[src/rtl/sn_gen_sched.sv]
// sn_gen_sched: round-robin scheduler and sequencer for the shared
// stochastic-number generator (start, 2^NUM_BIT stream cycles, stop, done).
module sn_gen_sched #(
  parameter int NUM_BIT = 8,
  parameter int DIM     = 4,
  parameter int NUM_REQ = 2,
  parameter int ID_W    = 1
) (
  input  logic                       i_clk_sn_sched,
  input  logic                       i_rst_sn_sched,
  input  logic [NUM_REQ-1:0]         i_req_valid,
  input  logic [NUM_REQ*DIM*NUM_BIT-1:0] i_req_x,
  output logic [NUM_REQ-1:0]         o_req_ready,
  output logic [DIM*NUM_BIT-1:0]     o_x_bn,
  output logic                       o_start_sng,
  output logic                       o_stop_sng,
  input  logic                       i_isgen_sng,
  output logic                       o_bit_valid,
  output logic [NUM_BIT-1:0]         o_bit_idx,
  output logic [ID_W-1:0]            o_owner,
  output logic                       o_done,
  output logic                       o_busy,
  output logic                       o_err
);

  localparam int VW = DIM * NUM_BIT;

  typedef enum logic [1:0] {
    IDLE,
    START,
    RUN,
    STOP
  } state_t;

  state_t             state_q, state_d;
  logic [NUM_BIT-1:0] cnt_q, cnt_d;
  logic [ID_W-1:0]    ptr_q, ptr_d;
  logic [ID_W-1:0]    owner_q, owner_d;
  logic [VW-1:0]      x_q, x_d;
  logic               err_q, err_d;
  logic [NUM_REQ-1:0] gnt;
  logic [ID_W-1:0]    gnt_id;

  // Cyclic search for the first valid requester after the rr pointer.
  always_comb begin
    logic [ID_W-1:0] idx;
    logic            found;
    gnt    = '0;
    gnt_id = '0;
    idx    = '0;
    found  = 1'b0;
    for (int i = 1; i <= NUM_REQ; i++) begin
      idx = ID_W'((int'(ptr_q) + i) % NUM_REQ);
      if (!found && i_req_valid[idx]) begin
        found       = 1'b1;
        gnt[idx]    = 1'b1;
        gnt_id      = idx;
      end
    end
    if (state_q != IDLE || !i_rst_sn_sched) begin
      gnt    = '0;
      gnt_id = '0;
    end
  end

  // Next-state logic: grant/latch, start, stream count, stop.
  always_comb begin
    state_d = state_q;
    cnt_d   = cnt_q;
    ptr_d   = ptr_q;
    owner_d = owner_q;
    x_d     = x_q;
    err_d   = err_q;
    unique case (state_q)
      IDLE: begin
        if (|gnt) begin
          for (int r = 0; r < NUM_REQ; r++) begin
            if (gnt[r]) x_d = i_req_x[r*VW +: VW];
          end
          owner_d = gnt_id;
          ptr_d   = gnt_id;
          state_d = START;
        end
      end
      START: begin
        cnt_d   = '0;
        state_d = RUN;
      end
      RUN: begin
        cnt_d = cnt_q + 1'b1;
        if (!i_isgen_sng) err_d = 1'b1;
        if (cnt_q == '1) state_d = STOP;
      end
      STOP: begin
        state_d = IDLE;
      end
      default: begin
        state_d = IDLE;
      end
    endcase
  end

  // State register with synchronous active-low reset.
  always_ff @(posedge i_clk_sn_sched) begin
    if (!i_rst_sn_sched) begin
      state_q <= IDLE;
      cnt_q   <= '0;
      ptr_q   <= ID_W'(NUM_REQ - 1);
      owner_q <= '0;
      x_q     <= '0;
      err_q   <= 1'b0;
    end else begin
      state_q <= state_d;
      cnt_q   <= cnt_d;
      ptr_q   <= ptr_d;
      owner_q <= owner_d;
      x_q     <= x_d;
      err_q   <= err_d;
    end
  end

  assign o_req_ready = gnt;
  assign o_x_bn      = x_q;
  assign o_start_sng = (state_q == START);
  assign o_stop_sng  = (state_q == STOP);
  assign o_done      = (state_q == STOP);
  assign o_bit_valid = (state_q == RUN);
  assign o_bit_idx   = (state_q == RUN) ? cnt_q : '0;
  assign o_owner     = owner_q;
  assign o_busy      = (state_q != IDLE);
  assign o_err       = err_q;

endmodule

[config.mk]
export PLATFORM = asap7
export DESIGN_NAME = sn_gen_sched
export DESIGN_NICKNAME = d
export VERILOG_FILES = /design/src/rtl/sn_gen_sched.sv
export SDC_FILE = /design/constraint.sdc
export NUM_CORES = 1
export LEC_CHECK = 0
export BUFFER_PORTS_ARGS = -buffer_cell BUFx2_ASAP7_75t_R
export CORE_UTILIZATION = 44
export CORNER = BC
export DETAILED_ROUTE_END_ITERATION = 8
export PLACE_DENSITY_LB_ADDON = 0.25
export SYNTH_ARGS = -nofsm -noshare
export SYNTH_HDL_FRONTEND = slang
export SYNTH_SLANG_ARGS = --single-unit
[constraint.sdc]
# times in ps, capacitances in fF
create_clock -name i_clk_sn_sched -period 360 [get_ports i_clk_sn_sched]
set_input_delay 90 -clock i_clk_sn_sched [delete_from_list [all_inputs] [get_ports i_clk_sn_sched]]
set_output_delay 90 -clock i_clk_sn_sched [all_outputs]
set_load 2 [all_outputs]
==> run_results.csv, run 1 <==
group,metric,value,unit
pwr,power_frac_clock,0.179,
sta,hold_ws,44.06,ps
pwr,p_int,337.1,uW
floorplanning,die_x,11.17,um
pwr,p_leak,0.02883,uW
sta,final-setup-viol-count,0,
global_routing,grt_pass1_wl,1272,um
critical_path,cp-end-kind,"primary output",
synth,synth_seq_cells,45,
finish,final_cells,488,
sta,fin_crit,292.5,ps
placement,gp_congestion,0.5366,
placement,dp_hpwl,595.5,um
synth,ys_warn_count,1,
floorplanning,die_height,11.17,um
pwr,combPwrFrac,0.344,
floorplanning,core_area,81.31,um^2
synth,synth_top_cell_area_share,0.3543,
critical_path,crit_type,"register to primary output",
clock_network,clk_pin_slew,28,ps
clock_network,cts_buffer_depth,2,
clock_network,cts_tree,"built",
synth,synth_top_area_cell,"DFFHQNx1",
placement,port_buffers,117,
global_routing,grt_usage,0.07791,
clock_network,cts_sinks,45,
finish,drive_above_1_share,0.5261,
detailed_routing,drtPass1Iterations,4,
synth,synth.area.top_cells,"DFFHQNx1, OA211x2, AND2x2",
critical_path,critPathArrivalTime,202,ps
floorplanning,io-pin-count,118,
detailed_routing,drt-initial-drc-count,92,
detailed_routing,remaining_drc_errors,0,
critical_path,worstPathRequired,270,ps
detailed_routing,avgRoutedWirePerCell,1.662,um
global_routing,grt_pass1_vias,2829,
detailed_routing,wl_m3,345,um
critical_path,path_cells,"NAND2x1, INVx1, BUFx2",
synth,synth_nets,387,
detailed_routing,vias,2986,
synth,netlist_instances,318,
floorplanning,die_area,124.9,um^2
finish,antenna_cells,0,
pwr,vdd_drop_max,0.002358,V
pwr,power_per_cell_area,10620,nW/um^2
sta,fmaxAchievable,3.419,GHz
floorplanning,fp-row-count,33,
critical_path,crit_fanout,16,
sta,rsz0062_at_grt,"no",
critical_path,worst_path_max_delay_cell,"DFFHQNx1",
clock_network,ctsHoldBuffers,0,
synth,postSynthAreaPerCell,0.1165,um^2
clock_network,post_cts_resized,0,
global_routing,grt_max_degree,36,
finish,final_nets,491,
synth,synth_area,37.03,um^2
pwr,pwr-share-seq,0.476,
detailed_routing,wl_m2,309,um
detailed_routing,via_per_inst,6.119,
min_path,hold_path_class,"register to register",
sta,tightest_slew,102.8,ps
critical_path,max_stage_delay,79,ps
job,maxCapViolCount,0,
synth,synth.distinct_cells,27,
detailed_routing,finalWirelength,811,um
sta,finClkSkew,2.953,ps
clock_network,cts_setup_buffers,0,
synth,ys_seq_area_frac,0.3543,
sta,maxSlewHeadroom,0.6787,
pwr,switching_share,0.3136,
detailed_routing,wl_m4,99,um
pwr,p_total,491.1,uW
sta,finalSetupTns,0,ps
placement,placed_area,45.69,um^2
floorplanning,start_util,0.4554,
sta,hold_viol,0,
clock_network,htreeDepth,2,
pwr,switchingPower,154.0,uW
clock_network,cts_buffers,5,
clock_network,clkLatencyLatePin,40,ps
global_routing,grt_overflow,0,
critical_path,worstSetupStartpointType,"register",
sta,final-max-slew-violation-count,0,
placement,placed_cells,481,
finish,area_growth,24.88,%
clock_network,clockRootBuffer,"BUFx2",
finish,design_area,46.25,um^2
detailed_routing,antenna_left,0,
outcome,status,"completed",
sta,period_share,0.8125,
-- cells in the final DEF (no fill, tap or decap), drive strengths merged --
master / count
BUF: 131
INV: 51
DFFHQN: 45
OA211: 37
NAND2: 36
AND2: 36
AO21: 34
AND3: 13
OA21: 9
NOR2: 7
OR3: 4
OR5: 3
OR4: 3
XNOR2: 2
OR2: 2
AOI21: 2
OAI21: 2
NAND3: 1
AO211: 1
AND4: 1
AO32: 1
AOI211: 1
-- area by class of cell --
type                            count  area (um^2)
Fill cell                         502        35.06
Timing Repair Buffer              124        9.200
Multi-Input combinational cell    195        19.16
Tap cell                           66        1.925
Sequential cell                    45        13.12
Inverter                           51        2.289
Clock buffer                        7       0.5540
-- cell families after synthesis --
| group | after synthesis | share of synthesized area |
|---|---|---|
| AOI/OAI and AO/OA | 87 | 0.2484 |
| and+or+nand+nor | 106 | 0.2598 |
| DFF | 45 | 0.3543 |
| buffers and inverters | 78 | 0.1287 |
| xor gates and xnor gates | 2 | 0.008661 |
-- registers in the layout, summed over array words and instances (netlist names) --
| signal | count |
|---|---|
| o_x_bn | 32 |
| cnt_q | 8 |
| state_q | 2 |
| o_err | 1 |
| o_owner | 1 |
| ptr_q | 1 |
-- stage by stage --
stage	setup slack, ps	utilization
CTS	67.55	0.5688
global route	56.07	0.5688
finish	67.51	0.5688
floorplan	85.21	-
detailed placement	91.11	0.5620
global placement	91.29	0.5620
-- synth_stat cells --
| library cell | n |
|---|---|
| INVx1 | 49 |
| INVx2 | 1 |
| BUFx2 | 14 |
| BUFx6f | 5 |
| NAND2x1 | 36 |
| DFFHQNx1 | 45 |
| BUFx3 | 7 |
| OR5x1 | 3 |
| AO211x2 | 1 |
| OA21x2 | 9 |
| BUFx4f | 1 |
| OR2x2 | 2 |
| NAND3x2 | 1 |
| OR3x1 | 4 |
| AND3x1 | 13 |
| AOI211x1 | 1 |
| AO21x1 | 34 |
| AND4x1 | 1 |
| AOI21x1 | 2 |
| OA211x2 | 37 |
| XNOR2x2 | 2 |
| OR4x1 | 3 |
| AND2x2 | 36 |
| NOR2x1 | 7 |
| INVx4 | 1 |
| OAI21x1 | 2 |
| AO32x1 | 1 |
-- worst max-delay path: cells and delay by family, from the launching register on --
family	cells	cell delay, ps
DFF	1	79
and+or+nand+nor	1	41
buffers and inverters	2	40
-- worst paths after layout --
| path | from | end | slack, ps | cells past startpoint |
|---|---|---|---|---|
| max | state_q[0]$_SDFFE_PN0P_ | o_bit_valid | 68 | 3 |
| min | o_owner$_SDFFE_PN0P_ | o_owner$_SDFFE_PN0P_ | 44 | 2 |
| max reg2reg | state_q[0]$_SDFFE_PN0P_ | o_x_bn[31]$_SDFFE_PN0P_ | 135 | 5 |
| min reg2reg | o_owner$_SDFFE_PN0P_ | o_owner$_SDFFE_PN0P_ | 44 | 2 |
-- power by group through the flow --
stage / Sequential (uW) / Combinational (uW) / Clock [uW]
after global routing: 236 / 178 / 94.6
final: 234 / 169 / 88.1
after floorplan: 237 / 134 / 0
after global placement: 241 / 169 / 0
after detailed placement: 241 / 170 / 0
after CTS: 234 / 170 / 90.5
-- per-layer routing --
metal  vias to the layer above  global-route usage  part of all wire
M1                        1244                   -                 -
M2                        1487              0.1726              0.38
M3                         194              0.1410              0.43
M4                          61             0.03766              0.12
M5                           0             0.03270             0.070
M6                           0                   0                 0
M7                           -                   0                 0
Note: power is estimated with default switching activity, not from simulation.
==> run 2: changes to the inputs <==
- clock period: 360 -> 230 ps (I/O delays scaled with it)
==> run 2 against run 1 <==
Effect of this change:
- routed wire length shrank 0.37%
- worst hold slack got worse by 12 ps
- die area unchanged
- setup slack got worse by 65 ps
- core utilization up 1.3 points
- design area rose by 2.3%
- final cell count is 1.4% higher
- count of clock-buffer cells in the layout down 1
- largest cell class unchanged
==> run_results.csv, run 2 (synthesized netlist as in run 1, its figures left out) <==
group,metric,value,unit
clock_network,cts_buffers,5,
sta,final-setup-viol-count,0,
detailed_routing,via_per_inst,6.121,
global_routing,grt_pass1_wl,1298,um
floorplanning,fp-row-count,33,
critical_path,reg2reg_depth,5,
detailed_routing,avgRoutedWirePerCell,1.632,um
critical_path,max_stage_delay,56,ps
finish,largest_reg_flops,32,
sta,hold_viol,0,
clock_network,cts_tree,"built",
finish,antenna_cells,0,
global_routing,grt_max_degree,34,
placement,placed_cells,485,
finish,drive_above_1_share,0.5385,
sta,finClkSkew,3.555,ps
clock_network,htreeDepth,2,
placement,gp_congestion,0.5143,
global_routing,grt_usage,0.07895,
clock_network,ctsHoldBuffers,0,
global_routing,grt_overflow,0,
finish,multi_input_area,19.16,um^2
sta,hold_ws,32.53,ps
clock_network,cts_buffer_depth,2,
sta,period_share,0.9874,
floorplanning,die_x,11.17,um
finish,final_common_cell,"BUFx2",
detailed_routing,antenna_left,0,
finish,final_cell_mix,"BUFx2, INVx1, DFFHQNx1",
placement,place_ws,18.68,ps
sta,layout_setup_ws,2.894,ps
floorplanning,core_area,81.31,um^2
clock_network,cts_sinks,45,
finish,final_nets,497,
sta,fin_crit,227.1,ps
finish,area_growth,27.72,%
floorplanning,die_height,11.17,um
sta,rsz0062_at_grt,"yes",
job,maxCapViolCount,0,
floorplanning,die_area,124.9,um^2
critical_path,worstSetupStartpointType,"register",
min_path,hold_depth,3,
sta,fmaxAchievable,4.403,GHz
pwr,p_leak,0.03014,uW
min_path,hold_path_class,"input pin to register",
finish,fillers,468,
outcome,status,"completed",
placement,port_buffers,117,
finish,final_cells,495,
critical_path,worst_path_max_delay_cell,"DFFHQNx2",
critical_path,rrSetupSlack,42,ps
finish,ff_latch_area,13.15,um^2
detailed_routing,remaining_drc_errors,0,
detailed_routing,finalWirelength,808,um
detailed_routing,drtPass1Iterations,3,
critical_path,crit_fanout,5,
clock_network,clkLatencyLatePin,41,ps
critical_path,crit_type,"register to primary output",
clock_network,clk_pin_slew,31,ps
floorplanning,io-pin-count,118,
placement,dp_hpwl,602.5,um
critical_path,path_cells,"BUFx6f, NAND2x1, INVx1, BUFx2",
global_routing,grt_pass1_vias,2996,
floorplanning,start_util,0.4554,
detailed_routing,vias,3030,
critical_path,cp-end-kind,"primary output",
sta,maxSlewHeadroom,0.8186,
critical_path,worstPathRequired,173,ps
pwr,vdd_drop_max,0.004222,V
sta,final-max-slew-violation-count,0,
sta,tightest_slew,58.04,ps
clock_network,clockRootBuffer,"BUFx2",
detailed_routing,drt-initial-drc-count,95,
critical_path,critPathArrivalTime,170,ps
pwr,power_per_cell_area,17120,nW/um^2
==> run 2: path summary, 6_finish.rpt <==
path	start	to
max	state_q[0]$_SDFFE_PN0P_	o_bit_valid
min	i_isgen_sng	o_err$_SDFFE_PN0P_
max reg2reg	state_q[1]$_SDFFE_PN0P_	o_x_bn[25]$_SDFFE_PN0P_
min reg2reg	o_owner$_SDFFE_PN0P_	o_owner$_SDFFE_PN0P_
==> run 2: critical path, delay by kind of cell, from the launching register on <==
family	cells	cell delay [ps]
flip-flops	1	56
buffers and inverters	3	54
AND/OR/NAND/NOR	1	18
==> run 2: layer usage <==
metal / wire, um / up-vias / GRT usage
M6: 0 / 0 / 0
M4: 100 / 62 / 0.04058
M3: 352 / 184 / 0.1488
M5: 51 / 0 / 0.03001
M2: 303 / 1527 / 0.1686
M1: - / 1257 / -
M7: 0 / - / 0
==> run 2: final cells by class <==
class                      count  share of cell area
clock buffer                   6             0.01264
clock inverter                 2            0.003083
inverter                      51             0.04840
multi-input combinational    195              0.4051
sequential                    45              0.2781
tap                           66             0.04069
timing repair buffer         130              0.2121
==> run 2: timing repair <==
| action | 4_1_cts | 5_1_grt |
|---|---|---|
| pin swaps | 2 | 1 |
| gates resized for setup | 3 | 6 |
| setup buffers | 3 | 0 |
| cloned | 0 | 0 |
| setup endpoints to repair | 8 | 6 |
==> run 2: per-stage QoR <==
step / util / area (um^2) / power (uW) / TNS (ps)
after floorplan: - / 37.03 / 580.1 / 0
after CTS: 0.5795 / 47.12 / 811.6 / 0
final: 0.5817 / 47.30 / 809.6 / 0
after detailed placement: 0.5670 / 46.10 / 648.1 / 0
after global placement: 0.5670 / 46.10 / 645.9 / 0
after global routing: 0.5817 / 47.30 / 836.2 / -9.448
==> run 2: power breakdown <==
part	internal, uW	switching (uW)	leakage, uW
sequential	341	25.3	0.00736
combinational	151	126	0.0222
clock	64.4	102	0.000544
==> run 3: changes to the inputs <==
- CORE_UTILIZATION: 44 -> 30
==> run 3 against run 2 <==
Effect of this change:
- non-clock buffer count is 1 higher
- core utilization is 18 points lower
- critical path type unchanged
- via count is 2.0% higher
- highest routed layer unchanged
- combinational power hardly changed
- first-iteration DRC count is 22% lower
- total power is 0.14% lower
==> run_results.csv, run 3 (synthesized netlist as in run 1, its figures left out) <==
group,metric,value,unit
clock_network,htreeDepth,2,
detailed_routing,remaining_drc_errors,0,
floorplanning,die_height,13.11,um
floorplanning,die_area,171.9,um^2
finish,drive_above_1_share,0.5395,
critical_path,path_cells,"AND3x1, OA211x2, BUFx3",
sta,fin_crit,225.4,ps
min_path,hold_path_class,"input pin to register",
placement,dp_hpwl,672.3,um
global_routing,grt_overflow,0,
detailed_routing,drt-initial-drc-count,74,
sta,maxSlewHeadroom,0.8157,
placement,port_buffers,117,
detailed_routing,avgRoutedWirePerCell,1.788,um
detailed_routing,via_per_inst,6.063,
clock_network,clockRootBuffer,"BUFx4",
sta,hold_viol,0,
clock_network,clkLatencyLatePin,43,ps
detailed_routing,vias,3092,
finish,final_nets,498,
floorplanning,core_area,119.6,um^2
pwr,switchingPower,249.1,uW
pwr,vdd_drop_max,0.005618,V
finish,final_common_cell,"BUFx2",
job,maxCapViolCount,0,
critical_path,crit_family,"flip-flops",
clock_network,clk_pin_slew,20,ps
clock_network,cts_buffer_depth,2,
sta,finalSetupTns,0,ps
critical_path,worstPathRequired,173,ps
critical_path,critPathBufInv,1,
outcome,status,"completed",
finish,final_cell_mix,"BUFx2, INVx1, DFFHQNx1",
global_routing,grt_pass1_vias,2918,
finish,largest_reg_flops,32,
critical_path,worst_path_max_delay_cell,"DFFHQNx2",
sta,period_share,0.9799,
clock_network,cts_buffers,5,
detailed_routing,antenna_left,0,
clock_network,cts_sinks,45,
floorplanning,io-pin-count,118,
sta,rsz0062_at_grt,"yes",
critical_path,crit_type,"register to primary output",
pwr,power_per_cell_area,16940,nW/um^2
clock_network,ctsHoldBuffers,0,
pwr,p_leak,0.03016,uW
sta,fmaxAchievable,4.437,GHz
global_routing,grt_max_degree,37,
floorplanning,die_x,13.11,um
pwr,switching_share,0.3081,
pwr,combPwrFrac,0.342,
sta,tightest_slew,58.97,ps
detailed_routing,finalWirelength,912,um
critical_path,max_stage_delay,58,ps
floorplanning,fp-row-count,40,
critical_path,cp-end-kind,"primary output",
finish,area_growth,28.90,%
sta,final-max-slew-violation-count,0,
clock_network,cts_tree,"built",
pwr,pwr-share-seq,0.453,
sta,finClkSkew,3.253,ps
placement,gp_congestion,0.5100,
critical_path,worstSetupStartpointType,"register",
pwr,p_int,559.4,uW
critical_path,critPathArrivalTime,168,ps
global_routing,grt_pass1_wl,1447,um
finish,fin_util,0.3993,
critical_path,crit_fanout,6,
pwr,power_frac_clock,0.204,
sta,final-setup-viol-count,0,
finish,antenna_cells,0,
floorplanning,start_util,0.3098,
global_routing,grt_usage,0.06356,
detailed_routing,drtPass1Iterations,4,
run 3: routing by layer:
layer	vias up	GRT usage	routed length, um
M1	1259	-	-
M5	0	0.02260	46
M6	0	0	0
M4	50	0.02780	103
M2	1559	0.1531	377
M7	-	0	0
M3	224	0.1102	384
run 3: timing repair:
item,4_1_cts,5_1_grt
pin swaps,0,3
resized for setup,2,4
setup endpoints to repair,11,10
setup buffers,0,2
endpoints found under the hold margin,0,0
run 3: worst paths after layout:
path / startpoint / endpoint / slack, ps / depth (start not counted)
max: state_q[0]$_SDFFE_PN0P_ / o_req_ready[0] / 5 / 3
min: i_isgen_sng / o_err$_SDFFE_PN0P_ / 31 / 3
max reg2reg: state_q[1]$_SDFFE_PN0P_ / o_x_bn[21]$_SDFFE_PN0P_ / 48 / 6
min reg2reg: o_owner$_SDFFE_PN0P_ / o_owner$_SDFFE_PN0P_ / 43 / 2
run 3: area by class of cell:
| cell class | count | area (um^2) |
|---|---|---|
| Tap cell | 80 | 2.333 |
| Sequential cell | 45 | 13.15 |
| Fill cell | 627 | 71.82 |
| Timing Repair Buffer | 131 | 10.07 |
| Inverter | 51 | 2.289 |
| Clock buffer | 8 | 0.7290 |
| Multi-Input combinational cell | 195 | 19.16 |
run 3: metrics by stage:
step                cell area, um^2  cells  setup WS (ps)  power (uW)  hold slack (ps)
floorplan                     37.03    318          20.21       580.1            40.96
global placement              46.71    500          32.09       652.1            42.36
detailed placement            46.71    500          30.30       652.5            42.64
CTS                           47.47    508         0.9576       813.3            30.88
global route                  47.73    510         -2.411       839.3            29.29
finish                        47.73    510          4.621       808.5            31.01
run 3: worst min-delay path, stage by stage:
cell,delay [ps]
BUFx2,10
OA21x2,14
NOR2x1,6
run 3: power groups by stage:
| stage | clock network, uW | logic, uW | registers, uW |
|---|---|---|---|
| after floorplan | 0 | 209 | 371 |
| after global placement | 0 | 274 | 378 |
| after detailed placement | 0 | 275 | 378 |
| after CTS | 170 | 276 | 367 |
| after global routing | 178 | 292 | 369 |
| final | 165 | 277 | 367 |
